<file path="src/rtl/motor_pwm_pkg.sv">
// Shared types and helpers for the differential-drive PWM stage.
// Combinational functions only. No clocked logic and no backpressure.
package motor_pwm_pkg;

    typedef enum logic {
        RUN  = 1'b0,
        DEAD = 1'b1
    } motor_state_t;

    // Extra bits so base +/- control cannot overflow before saturation.
    localparam int MIX_GUARD = 2;

    function automatic logic [31:0] sat_duty(input logic signed [31:0] t, input int dw);
        logic [31:0] mag;
        logic [31:0] lim;
        lim = (32'd1 << dw) - 32'd1;
        mag = t[31] ? 32'(-t) : 32'(t);
        return (mag > lim) ? lim : mag;
    endfunction

    function automatic logic [31:0] step_toward(input logic [31:0] cur,
                                                input logic [31:0] tgt,
                                                input logic [31:0] step);
        if (tgt > cur) begin
            return (tgt - cur > step) ? cur + step : tgt;
        end
        return (cur - tgt > step) ? cur - step : tgt;
    endfunction

endpackage

</file>
<file path="src/rtl/motor_channel.sv">
// One wheel: RUN/DEAD reversal FSM, dead-time counter, optional slew (MOTOR_PWM_SLEW_EN), comparator.
// Duty/dir update on the clk of a period start; pwm is combinational from registers; no backpressure.
module motor_channel
    import motor_pwm_pkg::*;
#(
    parameter int DUTY_WIDTH   = 8,
    parameter int DEAD_PERIODS = 2,
    parameter int SLEW_STEP    = 16
) (
    input  logic                  clk_i,
    input  logic                  reset_i,
    input  logic                  en_i,
    input  logic                  period_start_i,
    input  logic [DUTY_WIDTH-1:0] cnt_i,
    input  logic                  req_dir_i,
    input  logic [DUTY_WIDTH-1:0] req_mag_i,
    output logic                  pwm_o,
    output logic                  dir_o,
    output logic [DUTY_WIDTH-1:0] duty_o
);

`ifdef MOTOR_PWM_SLEW_EN
    localparam bit SLEW_EN = 1'b1;
`else
    localparam bit SLEW_EN = 1'b0;
`endif
    // Without slew a step wider than full scale makes every move a direct jump.
    localparam logic [31:0] STEP = SLEW_EN ? 32'(SLEW_STEP) : (32'd1 << DUTY_WIDTH);
    localparam int DCW = $clog2(DEAD_PERIODS + 1);

    motor_state_t          state_q;
    logic [DCW-1:0]        dead_q;
    logic                  dir_q;
    logic [DUTY_WIDTH-1:0] duty_q;

    always_ff @(posedge clk_i or posedge reset_i) begin
        if (reset_i) begin
            state_q <= RUN;
            dead_q  <= '0;
            dir_q   <= 1'b0;
            duty_q  <= '0;
        end else if (!en_i) begin
            state_q <= RUN;
            dead_q  <= '0;
            duty_q  <= '0;
        end else if (period_start_i) begin
            case (state_q)
                RUN: begin
                    if (req_mag_i == '0 || req_dir_i == dir_q) begin
                        duty_q <= DUTY_WIDTH'(step_toward(32'(duty_q), 32'(req_mag_i), STEP));
                    end else if (32'(duty_q) <= STEP) begin
                        // Ramp-down finishes this period: the dead time starts now.
                        duty_q  <= '0;
                        dead_q  <= DCW'(DEAD_PERIODS);
                        state_q <= DEAD;
                    end else begin
                        duty_q <= DUTY_WIDTH'(32'(duty_q) - STEP);
                    end
                end
                DEAD: begin
                    if (dead_q == DCW'(1)) begin
                        dir_q   <= req_dir_i;
                        duty_q  <= DUTY_WIDTH'(step_toward(32'd0, 32'(req_mag_i), STEP));
                        state_q <= RUN;
                    end else begin
                        dead_q <= dead_q - DCW'(1);
                    end
                end
                default: state_q <= RUN;
            endcase
        end
    end

    assign pwm_o  = (state_q == RUN) && (cnt_i < duty_q);
    assign dir_o  = dir_q;
    assign duty_o = duty_q;

endmodule

</file>
<file path="src/rtl/motor_pwm_mixer.sv">
// Mixes PID correction with base speed into two saturated PWM channels (slew option: MOTOR_PWM_SLEW_EN).
// Sample to target 2 clk, target applied at next period start; accepts every sample, no backpressure.
module motor_pwm_mixer
    import motor_pwm_pkg::*;
#(
    parameter int CONTROL_WIDTH = 16,
    parameter int DUTY_WIDTH    = 8,
    parameter int CTRL_SHIFT    = 0,
    parameter int DEAD_PERIODS  = 2,
    parameter int SLEW_STEP     = 16
) (
    input  logic                            clk_i,
    input  logic                            reset_i,
    input  logic                            clk_en_i,
    input  logic                            en_i,
    input  logic signed [CONTROL_WIDTH-1:0] control_in_i,
    input  logic                            control_valid_i,
    input  logic        [DUTY_WIDTH-1:0]    base_speed_i,
    output logic                            pwm_left_o,
    output logic                            pwm_right_o,
    output logic                            dir_left_o,
    output logic                            dir_right_o,
    output logic                            period_start_o,
    output logic        [DUTY_WIDTH-1:0]    duty_left_o,
    output logic        [DUTY_WIDTH-1:0]    duty_right_o
);

    localparam int MIX_W = CONTROL_WIDTH + MIX_GUARD;

    logic [DUTY_WIDTH-1:0]           cnt_q;
    logic signed [CONTROL_WIDTH-1:0] c_q;
    logic [DUTY_WIDTH-1:0]           base_q;
    logic                            mix_vld_q;
    logic                            tdir_l_q, tdir_r_q;
    logic [DUTY_WIDTH-1:0]           tmag_l_q, tmag_r_q;

    logic signed [MIX_W-1:0] base_ext, c_ext, t_l, t_r;

    assign base_ext = {{(MIX_W - DUTY_WIDTH){1'b0}}, base_q};
    assign c_ext    = {{MIX_GUARD{c_q[CONTROL_WIDTH-1]}}, c_q};
    assign t_l      = base_ext + c_ext;
    assign t_r      = base_ext - c_ext;

    always_ff @(posedge clk_i or posedge reset_i) begin
        if (reset_i) begin
            cnt_q     <= '0;
            c_q       <= '0;
            base_q    <= '0;
            mix_vld_q <= 1'b0;
            tdir_l_q  <= 1'b0;
            tdir_r_q  <= 1'b0;
            tmag_l_q  <= '0;
            tmag_r_q  <= '0;
        end else begin
            if (clk_en_i) begin
                cnt_q <= cnt_q + DUTY_WIDTH'(1);
            end
            if (!en_i) begin
                mix_vld_q <= 1'b0;
                tdir_l_q  <= 1'b0;
                tdir_r_q  <= 1'b0;
                tmag_l_q  <= '0;
                tmag_r_q  <= '0;
            end else begin
                mix_vld_q <= control_valid_i;
                if (control_valid_i) begin
                    c_q    <= control_in_i >>> CTRL_SHIFT;
                    base_q <= base_speed_i;
                end
                // Targets move only on a fresh sample, so re-enabling needs a new one.
                if (mix_vld_q) begin
                    tdir_l_q <= t_l[MIX_W-1];
                    tdir_r_q <= t_r[MIX_W-1];
                    tmag_l_q <= DUTY_WIDTH'(sat_duty(32'(t_l), DUTY_WIDTH));
                    tmag_r_q <= DUTY_WIDTH'(sat_duty(32'(t_r), DUTY_WIDTH));
                end
            end
        end
    end

    assign period_start_o = clk_en_i && (cnt_q == '1);

    motor_channel #(
        .DUTY_WIDTH  (DUTY_WIDTH),
        .DEAD_PERIODS(DEAD_PERIODS),
        .SLEW_STEP   (SLEW_STEP)
    ) u_left (
        .clk_i         (clk_i),
        .reset_i       (reset_i),
        .en_i          (en_i),
        .period_start_i(period_start_o),
        .cnt_i         (cnt_q),
        .req_dir_i     (tdir_l_q),
        .req_mag_i     (tmag_l_q),
        .pwm_o         (pwm_left_o),
        .dir_o         (dir_left_o),
        .duty_o        (duty_left_o)
    );

    motor_channel #(
        .DUTY_WIDTH  (DUTY_WIDTH),
        .DEAD_PERIODS(DEAD_PERIODS),
        .SLEW_STEP   (SLEW_STEP)
    ) u_right (
        .clk_i         (clk_i),
        .reset_i       (reset_i),
        .en_i          (en_i),
        .period_start_i(period_start_o),
        .cnt_i         (cnt_q),
        .req_dir_i     (tdir_r_q),
        .req_mag_i     (tmag_r_q),
        .pwm_o         (pwm_right_o),
        .dir_o         (dir_right_o),
        .duty_o        (duty_right_o)
    );

endmodule

</file>
<file path="config.mk">
export PLATFORM = ihp-sg13g2
export DESIGN_NAME = motor_pwm_mixer
export DESIGN_NICKNAME = d
export VERILOG_FILES = /design/src/rtl/motor_pwm_pkg.sv /design/src/rtl/motor_channel.sv /design/src/rtl/motor_pwm_mixer.sv
export SDC_FILE = /design/constraint.sdc
export NUM_CORES = 1
export LEC_CHECK = 0
export ABC_AREA = 1
export CAP_MARGIN = 30
export CORE_ASPECT_RATIO = 1.75
export CORE_UTILIZATION = 60
export DETAILED_ROUTE_END_ITERATION = 16
export DONT_BUFFER_PORTS = 1
export PLACE_DENSITY = 0.78
export SYNTH_ARGS = -nofsm -noshare
export SYNTH_HDL_FRONTEND = slang
export SYNTH_SLANG_ARGS = --single-unit
</file>
<file path="constraint.sdc">
create_clock -name clk_i -period 2.8 [get_ports clk_i]
set_input_delay 0.56 -clock clk_i [delete_from_list [all_inputs] [get_ports clk_i]]
set_output_delay 0.56 -clock clk_i [all_outputs]
set_load 0.1 [all_outputs]
</file>
==> results of run 1 <==
-- per-layer routing --
metal	share of wire, %	up-vias	global-route usage, %	routed length, um
Metal5	0.029	-	0	4
Metal4	6.0	2	0	841
Metal3	34	123	9.98	4710
Metal2	60	1699	26.4	8420
Metal1	-	2095	-	-
-- per-stage QoR --
| step | total power, uW | util (%) | instances | setup WS, ns | hold WS [ns] |
|---|---|---|---|---|---|
| floorplan | 2250 | - | 605 | 0.100 | 0.260 |
| global placement | 2370 | 63.4 | 631 | 0.335 | 0.272 |
| detailed placement | 2390 | 63.4 | 631 | 0.281 | 0.275 |
| CTS | 3620 | 69.2 | 653 | 0.260 | 0.292 |
| global route | 3750 | 69.2 | 653 | 0.00801 | 0.302 |
| finish | 3600 | 69.2 | 653 | 0.337 | 0.290 |
-- final timing paths --
| check | startpoint | end | slack (ns) |
|---|---|---|---|
| max | c_q[0] | tmag_r_q[1] | 0.34 |
| min | cnt_q[7] | cnt_q[7] | 0.29 |
| max reg2reg | c_q[0] | tmag_r_q[1] | 0.34 |
| min reg2reg | cnt_q[7] | cnt_q[7] | 0.29 |
| max in group asynchronous | reset_i | tmag_r_q[2] | 1.60 |
| min in group asynchronous | reset_i | tmag_l_q[3] | 0.59 |
-- critical path: stages, from the launching register on --
cell,delay [ns]
dfrbpq_1,0.19
inv_1,0.05
nor2_1,0.06
o21ai_1,0.15
nand2_1,0.07
nand2_1,0.07
nand2_1,0.05
nand2_1,0.06
nand2_1,0.06
nand2_1,0.06
nand2_1,0.06
nand2_1,0.06
nand2_1,0.05
nand2_1,0.06
nand2_1,0.08
nand2_2,0.08
nand4_1,0.20
nor3_1,0.21
nor2_2,0.13
buf_1,0.14
nand2_1,0.06
nand2_1,0.06
nor2_2,0.13
nand3_1,0.11
nand2_1,0.06
nand2_1,0.05
-- power by group through the flow --
stage	Combinational, uW	Clock, uW	Sequential (uW)
3_3_place_gp	655	0	1720
3_5_place_dp	670	0	1720
4_1_cts	676	1230	1710
5_1_grt	757	1270	1720
6_report	679	1210	1710
2_1_floorplan	522	0	1730
-- cells by family after synthesis --
kind of cell | count (synthesis) | synth area share, %
and+or+nand+nor | 312 | 30.4
buffers and inverters | 87 | 6.22
AOI/OAI and AO/OA | 77 | 8.93
DFF | 75 | 44.5
xor gates and xnor gates | 43 | 7.56
muxes | 11 | 2.42
-- state kept, by name, indices dropped and copies added, names as in the netlist --
signal / count
mix_vld_q: 1
tmag_l_q: 8
u_right.dead_q: 2
u_right.state_q: 1
tdir_l_q: 1
tmag_r_q: 8
u_left.state_q: 1
u_right.duty_o: 8
c_q: 16
u_left.dir_o: 1
tdir_r_q: 1
u_right.dir_o: 1
u_left.dead_q: 2
cnt_q: 8
base_q: 8
u_left.duty_o: 8
-- layout make-up --
| type | count | area share [%] |
|---|---|---|
| clock buffers | 17 | 8.11 |
| flip-flops and latches | 75 | 39.8 |
| multi-input cells | 443 | 44.1 |
| inverters | 73 | 4.36 |
| clock inverters | 5 | 0.294 |
| repair buffers | 40 | 3.38 |
-- timing repair --
item | 4_1_cts | 5_1_grt
setup buffers | 0 | 0
endpoints found under the setup margin | 0 | 8
hold buffers | 0 | 0
resized for setup | 0 | 1
-- cells in the mapped netlist (8+ instances only) --
| library cell | instances |
|---|---|
| nand2_1 | 154 |
| dfrbpq_1 | 75 |
| inv_1 | 70 |
| nand3_1 | 54 |
| nor2_1 | 54 |
| o21ai_1 | 39 |
| xnor2_1 | 25 |
| a21oi_1 | 23 |
| xor2_1 | 18 |
| nand2_2 | 16 |
| buf_1 | 12 |
| mux2_1 | 11 |
| a22oi_1 | 10 |
| nand2b_1 | 8 |
==> results.json, run 1 <==
{
  "netlist_instances": 605,
  "final_cell_mix": "nand2_1 (154), inv_1 (75), dfrbpq_1 (75), nand3_1 (54), nor2_1 (53)",
  "setup_tns_ns": 0,
  "multiInputGateArea_um2": 4080,
  "core_um2": 13400,
  "tightest_slew_ns": 0.493,
  "synth_top_area_share_pct": 44.5,
  "initial_core_util_pct": 61.9,
  "synth_flop_cell": "dfrbpq_1",
  "fin_skew_ns": 0.00308,
  "num_tap_cells": 0,
  "antenna_found_initial": 0,
  "leakagePower_uw": 0.315,
  "power_switching_uw": 881,
  "port-buffer-count": 0,
  "rr_worst_depth": 25,
  "violations": "max-fanout violations",
  "n_antenna_cell": 0,
  "drive_above_1_share_pct": 7.04,
  "grt_max_degree": 17,
  "syn_nets": 634,
  "cts_max_level": 4,
  "finalSetupViolCount": 0,
  "dpl.hpwl_mm": 11.2,
  "clk_latency_ns": 0.29,
  "area_delta_synth_final_pct": 11.9,
  "drt-initial-drc-count": 199,
  "dieHeight_um": 190,
  "fillers": 643,
  "layout_commonest_cell": "nand2_1",
  "first_pass_iters": 5,
  "timing.fmax_mhz": 406,
  "cp.required_ns": 2.97,
  "hp-class": "register to register",
  "relSlewSlack_pct": 80.3,
  "dr_total_vias": 3919,
  "drc": 0,
  "track_usage_pct": 8.53,
  "dieArea_um2": 23500,
  "post-route-period-util_pct": 88.0,
  "maxCapViolations": 0,
  "synth_area_um2": 8260,
  "critical_path_arrival_ns": 2.64,
  "yosys_warnings": 1,
  "nets": 679,
  "grt_pass1_vias": 3624,
  "yosysTopAreaCell": "dfrbpq_1",
  "drv_fanout": 1,
  "clockBufferDepth": 2,
  "crit_path_start_kind": "register",
  "rsz0062_at_grt": "false",
  "cts_buffers": 17,
  "placementRows": 40,
  "ys_types": 26,
  "cts_tree": "built",
  "clockPowerShare_pct": 33.6,
  "min_path_cells": 1,
  "run_status": "finished, violations left",
  "totalWireLength_mm": 14.0,
  "ys_seq_area_share_pct": 44.5,
  "antenna_left": 0,
  "root_buffer": "buf_8",
  "hold_viol": 0,
  "ys_ff_latch": 75,
  "final.min_clock_period_ns": 2.46,
  "critical_path_class": "register to register",
  "ios": 50,
  "syn_avg_cell_area_um2": 13.7,
  "ir_worst_vdd_mv": 4.49,
  "clock_sinks": 75,
  "routedWlPerCell_um": 21.4,
  "p_per_area_nw_per_um2": 389,
  "synthTopCellsByArea": "dfrbpq_1 (44%), nand2_1 (14%), nand3_1 (5.9%)",
  "overflow": 0,
  "endpoint_kind": "register",
  "place.gp.congestion": 0.504,
  "p_seq_share_pct": 47.6,
  "final_area_um2": 9240,
  "critPathMaxFanout": 8,
  "report.final.slew_viol_count": 0,
  "clkTransAtPathRegs_ns": 0.03,
  "swShare_pct": 24.5,
  "ff_latch_area_um2": 3670,
  "via_per_inst": 6.00,
  "die_w_um": 124,
  "grt_first_pass_wirelength_mm": 22.8,
  "power.internal_uw": 2720,
  "dpl-instance-area_um2": 8460,
  "power_frac_comb_pct": 18.9
}
Note: power is estimated with default switching activity, not from simulation.
==> run 2, diff against run 1 <==
CORE_ASPECT_RATIO = not set   (was 1.75)
CTS_BUF_LIST = sg13g2_buf_16   (was not set)
PLACE_DENSITY = 0.89   (was 0.78)
==> run 2 against run 1 <==
Effect of this change: the run still ends with max-fanout violations unresolved; largest cell class unchanged; worst hold slack worse by 0.0096 ns; design area up 0.88%; sequential cell count did not move; critical endpoint is now tmag_l_q[1]; maximum frequency decreased by 2.0%; via count rose by 4.4%; first-iteration DRC count is 53% higher; clock skew up 0.0060 ns; register-to-register slack got worse by 0.05 ns; sequential power is essentially flat; highest routed layer is now Metal4; sequential share of layout area decreased by 0.35 points; combinational power increased by 1%; clock-buffer cell count did not move.
==> results.json, run 2 (synthesized netlist as in run 1, its figures left out) <==
{
  "clk_latency_ns": 0.21,
  "min_path_cells": 1,
  "root_buffer": "buf_16",
  "initial_core_util_pct": 62.5,
  "clockBufferDepth": 2,
  "track_usage_pct": 8.61,
  "leakagePower_uw": 0.307,
  "p_total_uw": 3640,
  "nets": 688,
  "relSlewSlack_pct": 80.5,
  "top_register": "c_q",
  "hold_buffers": 0,
  "maxCapViolations": 0,
  "ir_worst_vdd_mv": 8.22,
  "grt_first_pass_wirelength_mm": 23.5,
  "cts_tree": "built",
  "dr_total_vias": 4092,
  "dieArea_um2": 23200,
  "largest_reg_flops": 16,
  "fin_skew_ns": 0.00911,
  "critical_path_arrival_ns": 2.60,
  "ios": 50,
  "place.gp.congestion": 0.490,
  "grt_max_degree": 17,
  "drive_above_1_share_pct": 7.10,
  "tightest_slew_ns": 0.490,
  "dpl.hpwl_mm": 11.1,
  "n_antenna_cell": 0,
  "regToRegSetupSlack_ns": 0.29,
  "cp.required_ns": 2.89,
  "drv_fanout": 1,
  "via_per_inst": 6.18,
  "placementRows": 30,
  "endpoint_kind": "register",
  "num_tap_cells": 0,
  "run_status": "finished, violations left",
  "timing.rr.end": "tmag_l_q[1]",
  "rr_worst_depth": 23,
  "drc": 0,
  "grt_pass1_vias": 3951,
  "min_from": "cnt_q[2]",
  "clock_sinks": 75,
  "first_pass_iters": 4,
  "routed-wl-metal4_um": 641,
  "fillers": 609,
  "area_delta_synth_final_pct": 12.9,
  "report.final.slew_viol_count": 0,
  "p_per_area_nw_per_um2": 390,
  "cpPeakStageDelay_ns": 0.24,
  "holdPathEnd": "cnt_q[2]",
  "dieHeight_um": 152,
  "overflow": 0,
  "die_w_um": 152,
  "final_cell_mix": "nand2_1 (154), inv_1 (75), dfrbpq_1 (75), nand3_1 (54), nor2_1 (52)",
  "worstPathCellList": "xor2_1 -> inv_2 -> o21ai_1 -> nand2_2 -> nand2_2 -> nand2_2 -> nand2_2 -> nand2_2 -> nand3_1 -> nand3_1 -> nand3_1 -> nand3_1 -> nor2_2 -> nand3_1 -> inv_2 -> a21oi_2 -> buf_1 -> nand2_1 -> nand2_1 -> o21ai_1 -> nand3_1 -> nand2_1 -> nand2_2",
  "wl_metal2_mm": 7.88,
  "metal3_length_mm": 5.85,
  "critical_path_class": "register to register",
  "critPathBufInv": 3,
  "layout_commonest_cell": "nand2_1",
  "critPathMaxFanout": 7,
  "port-buffer-count": 0,
  "antenna_found_initial": 0,
  "routedWlPerCell_um": 21.7,
  "totalWireLength_mm": 14.4,
  "cts_buffers": 17,
  "dp_worst_setup_slack_ns": 0.234,
  "hold_viol": 0,
  "final.min_clock_period_ns": 2.51,
  "worst_slack_ns": 0.287,
  "layout.cells.non_filler": 662,
  "hp-class": "register to register",
  "clkTransAtPathRegs_ns": 0.02,
  "whs_ns": 0.280,
  "drt-initial-drc-count": 305,
  "finalSetupViolCount": 0,
  "place_inst": 634,
  "core_um2": 13200,
  "cp_top_family": "simple AND/OR/NAND/NOR gates",
  "post-route-period-util_pct": 89.7,
  "cts_max_level": 4,
  "violations": "max-fanout violations",
  "cp_slowest_cell": "xor2_1",
  "regToRegStartpoint": "base_q[1]",
  "timing.fmax_mhz": 398,
  "crit_path_start_kind": "register",
  "antenna_left": 0
}
## run 2: layer usage
metal   part of all wire, %  GRT usage [%]
Metal3                   41           12.8
Metal4                  4.5              0
Metal2                   55           22.9
Metal5                    0              0
## run 2: power breakdown
part	switching, uW	total (uW)	internal (uW)
combinational	438	687	249
sequential	99.3	1710	1610
clock	359	1240	879
total	896	3640	2740
## run 2: repair_timing
item | 4_1_cts | 5_1_grt
endpoints found under the hold margin | 0 | 0
setup buffers | 0 | 6
gates resized for setup | 0 | 4
endpoints found under the setup margin | 0 | 9
## run 2: how the worst max path moves through the flow
| stage | from | to | slack [ns] | depth (start not counted) |
|---|---|---|---|---|
| floorplan | clk_en_i | u_left.duty_o[5] | 0.10 | 11 |
| finish | base_q[1] | tmag_l_q[1] | 0.29 | 23 |
| CTS | c_q[0] | tmag_r_q[5] | 0.18 | 26 |
| detailed placement | c_q[0] | tmag_r_q[5] | 0.23 | 26 |
| global placement | c_q[0] | tmag_r_q[2] | 0.33 | 26 |
| global route | base_q[1] | tmag_l_q[1] | -0.03 | 23 |
## run 2: per-stage QoR
step | setup TNS, ns | cell area [um^2] | util, %
floorplan | 0 | 8260 | -
global placement | 0 | 8460 | 64.0
detailed placement | 0 | 8460 | 64.0
CTS | 0 | 9260 | 70.0
global route | -0.0277 | 9320 | 70.5
finish | 0 | 9320 | 70.5
## run 2: worst reg2reg max path, stage by stage, from the launching register on
cell and delay, ns:
dfrbpq_1 0.22, xor2_1 0.24, inv_2 0.06, o21ai_1 0.15, nand2_2 0.07, nand2_2 0.05
nand2_2 0.05, nand2_2 0.05, nand2_2 0.05, nand3_1 0.06, nand3_1 0.11, nand3_1 0.09
nand3_1 0.19, nor2_2 0.12, nand3_1 0.18, inv_2 0.07, a21oi_2 0.09, buf_1 0.15
nand2_1 0.08, nand2_1 0.06, o21ai_1 0.05, nand3_1 0.10, nand2_1 0.06, nand2_2 0.04
## run 2: area by class of cell
class | instances | area [um^2] | share of cell area [%]
sequential | 75 | 3670 | 39.4
multi-input combinational | 443 | 4090 | 43.8
inverter | 73 | 403 | 4.32
clock buffer | 17 | 771 | 8.27
timing repair buffer | 49 | 361 | 3.87
clock inverter | 5 | 27.2 | 0.292
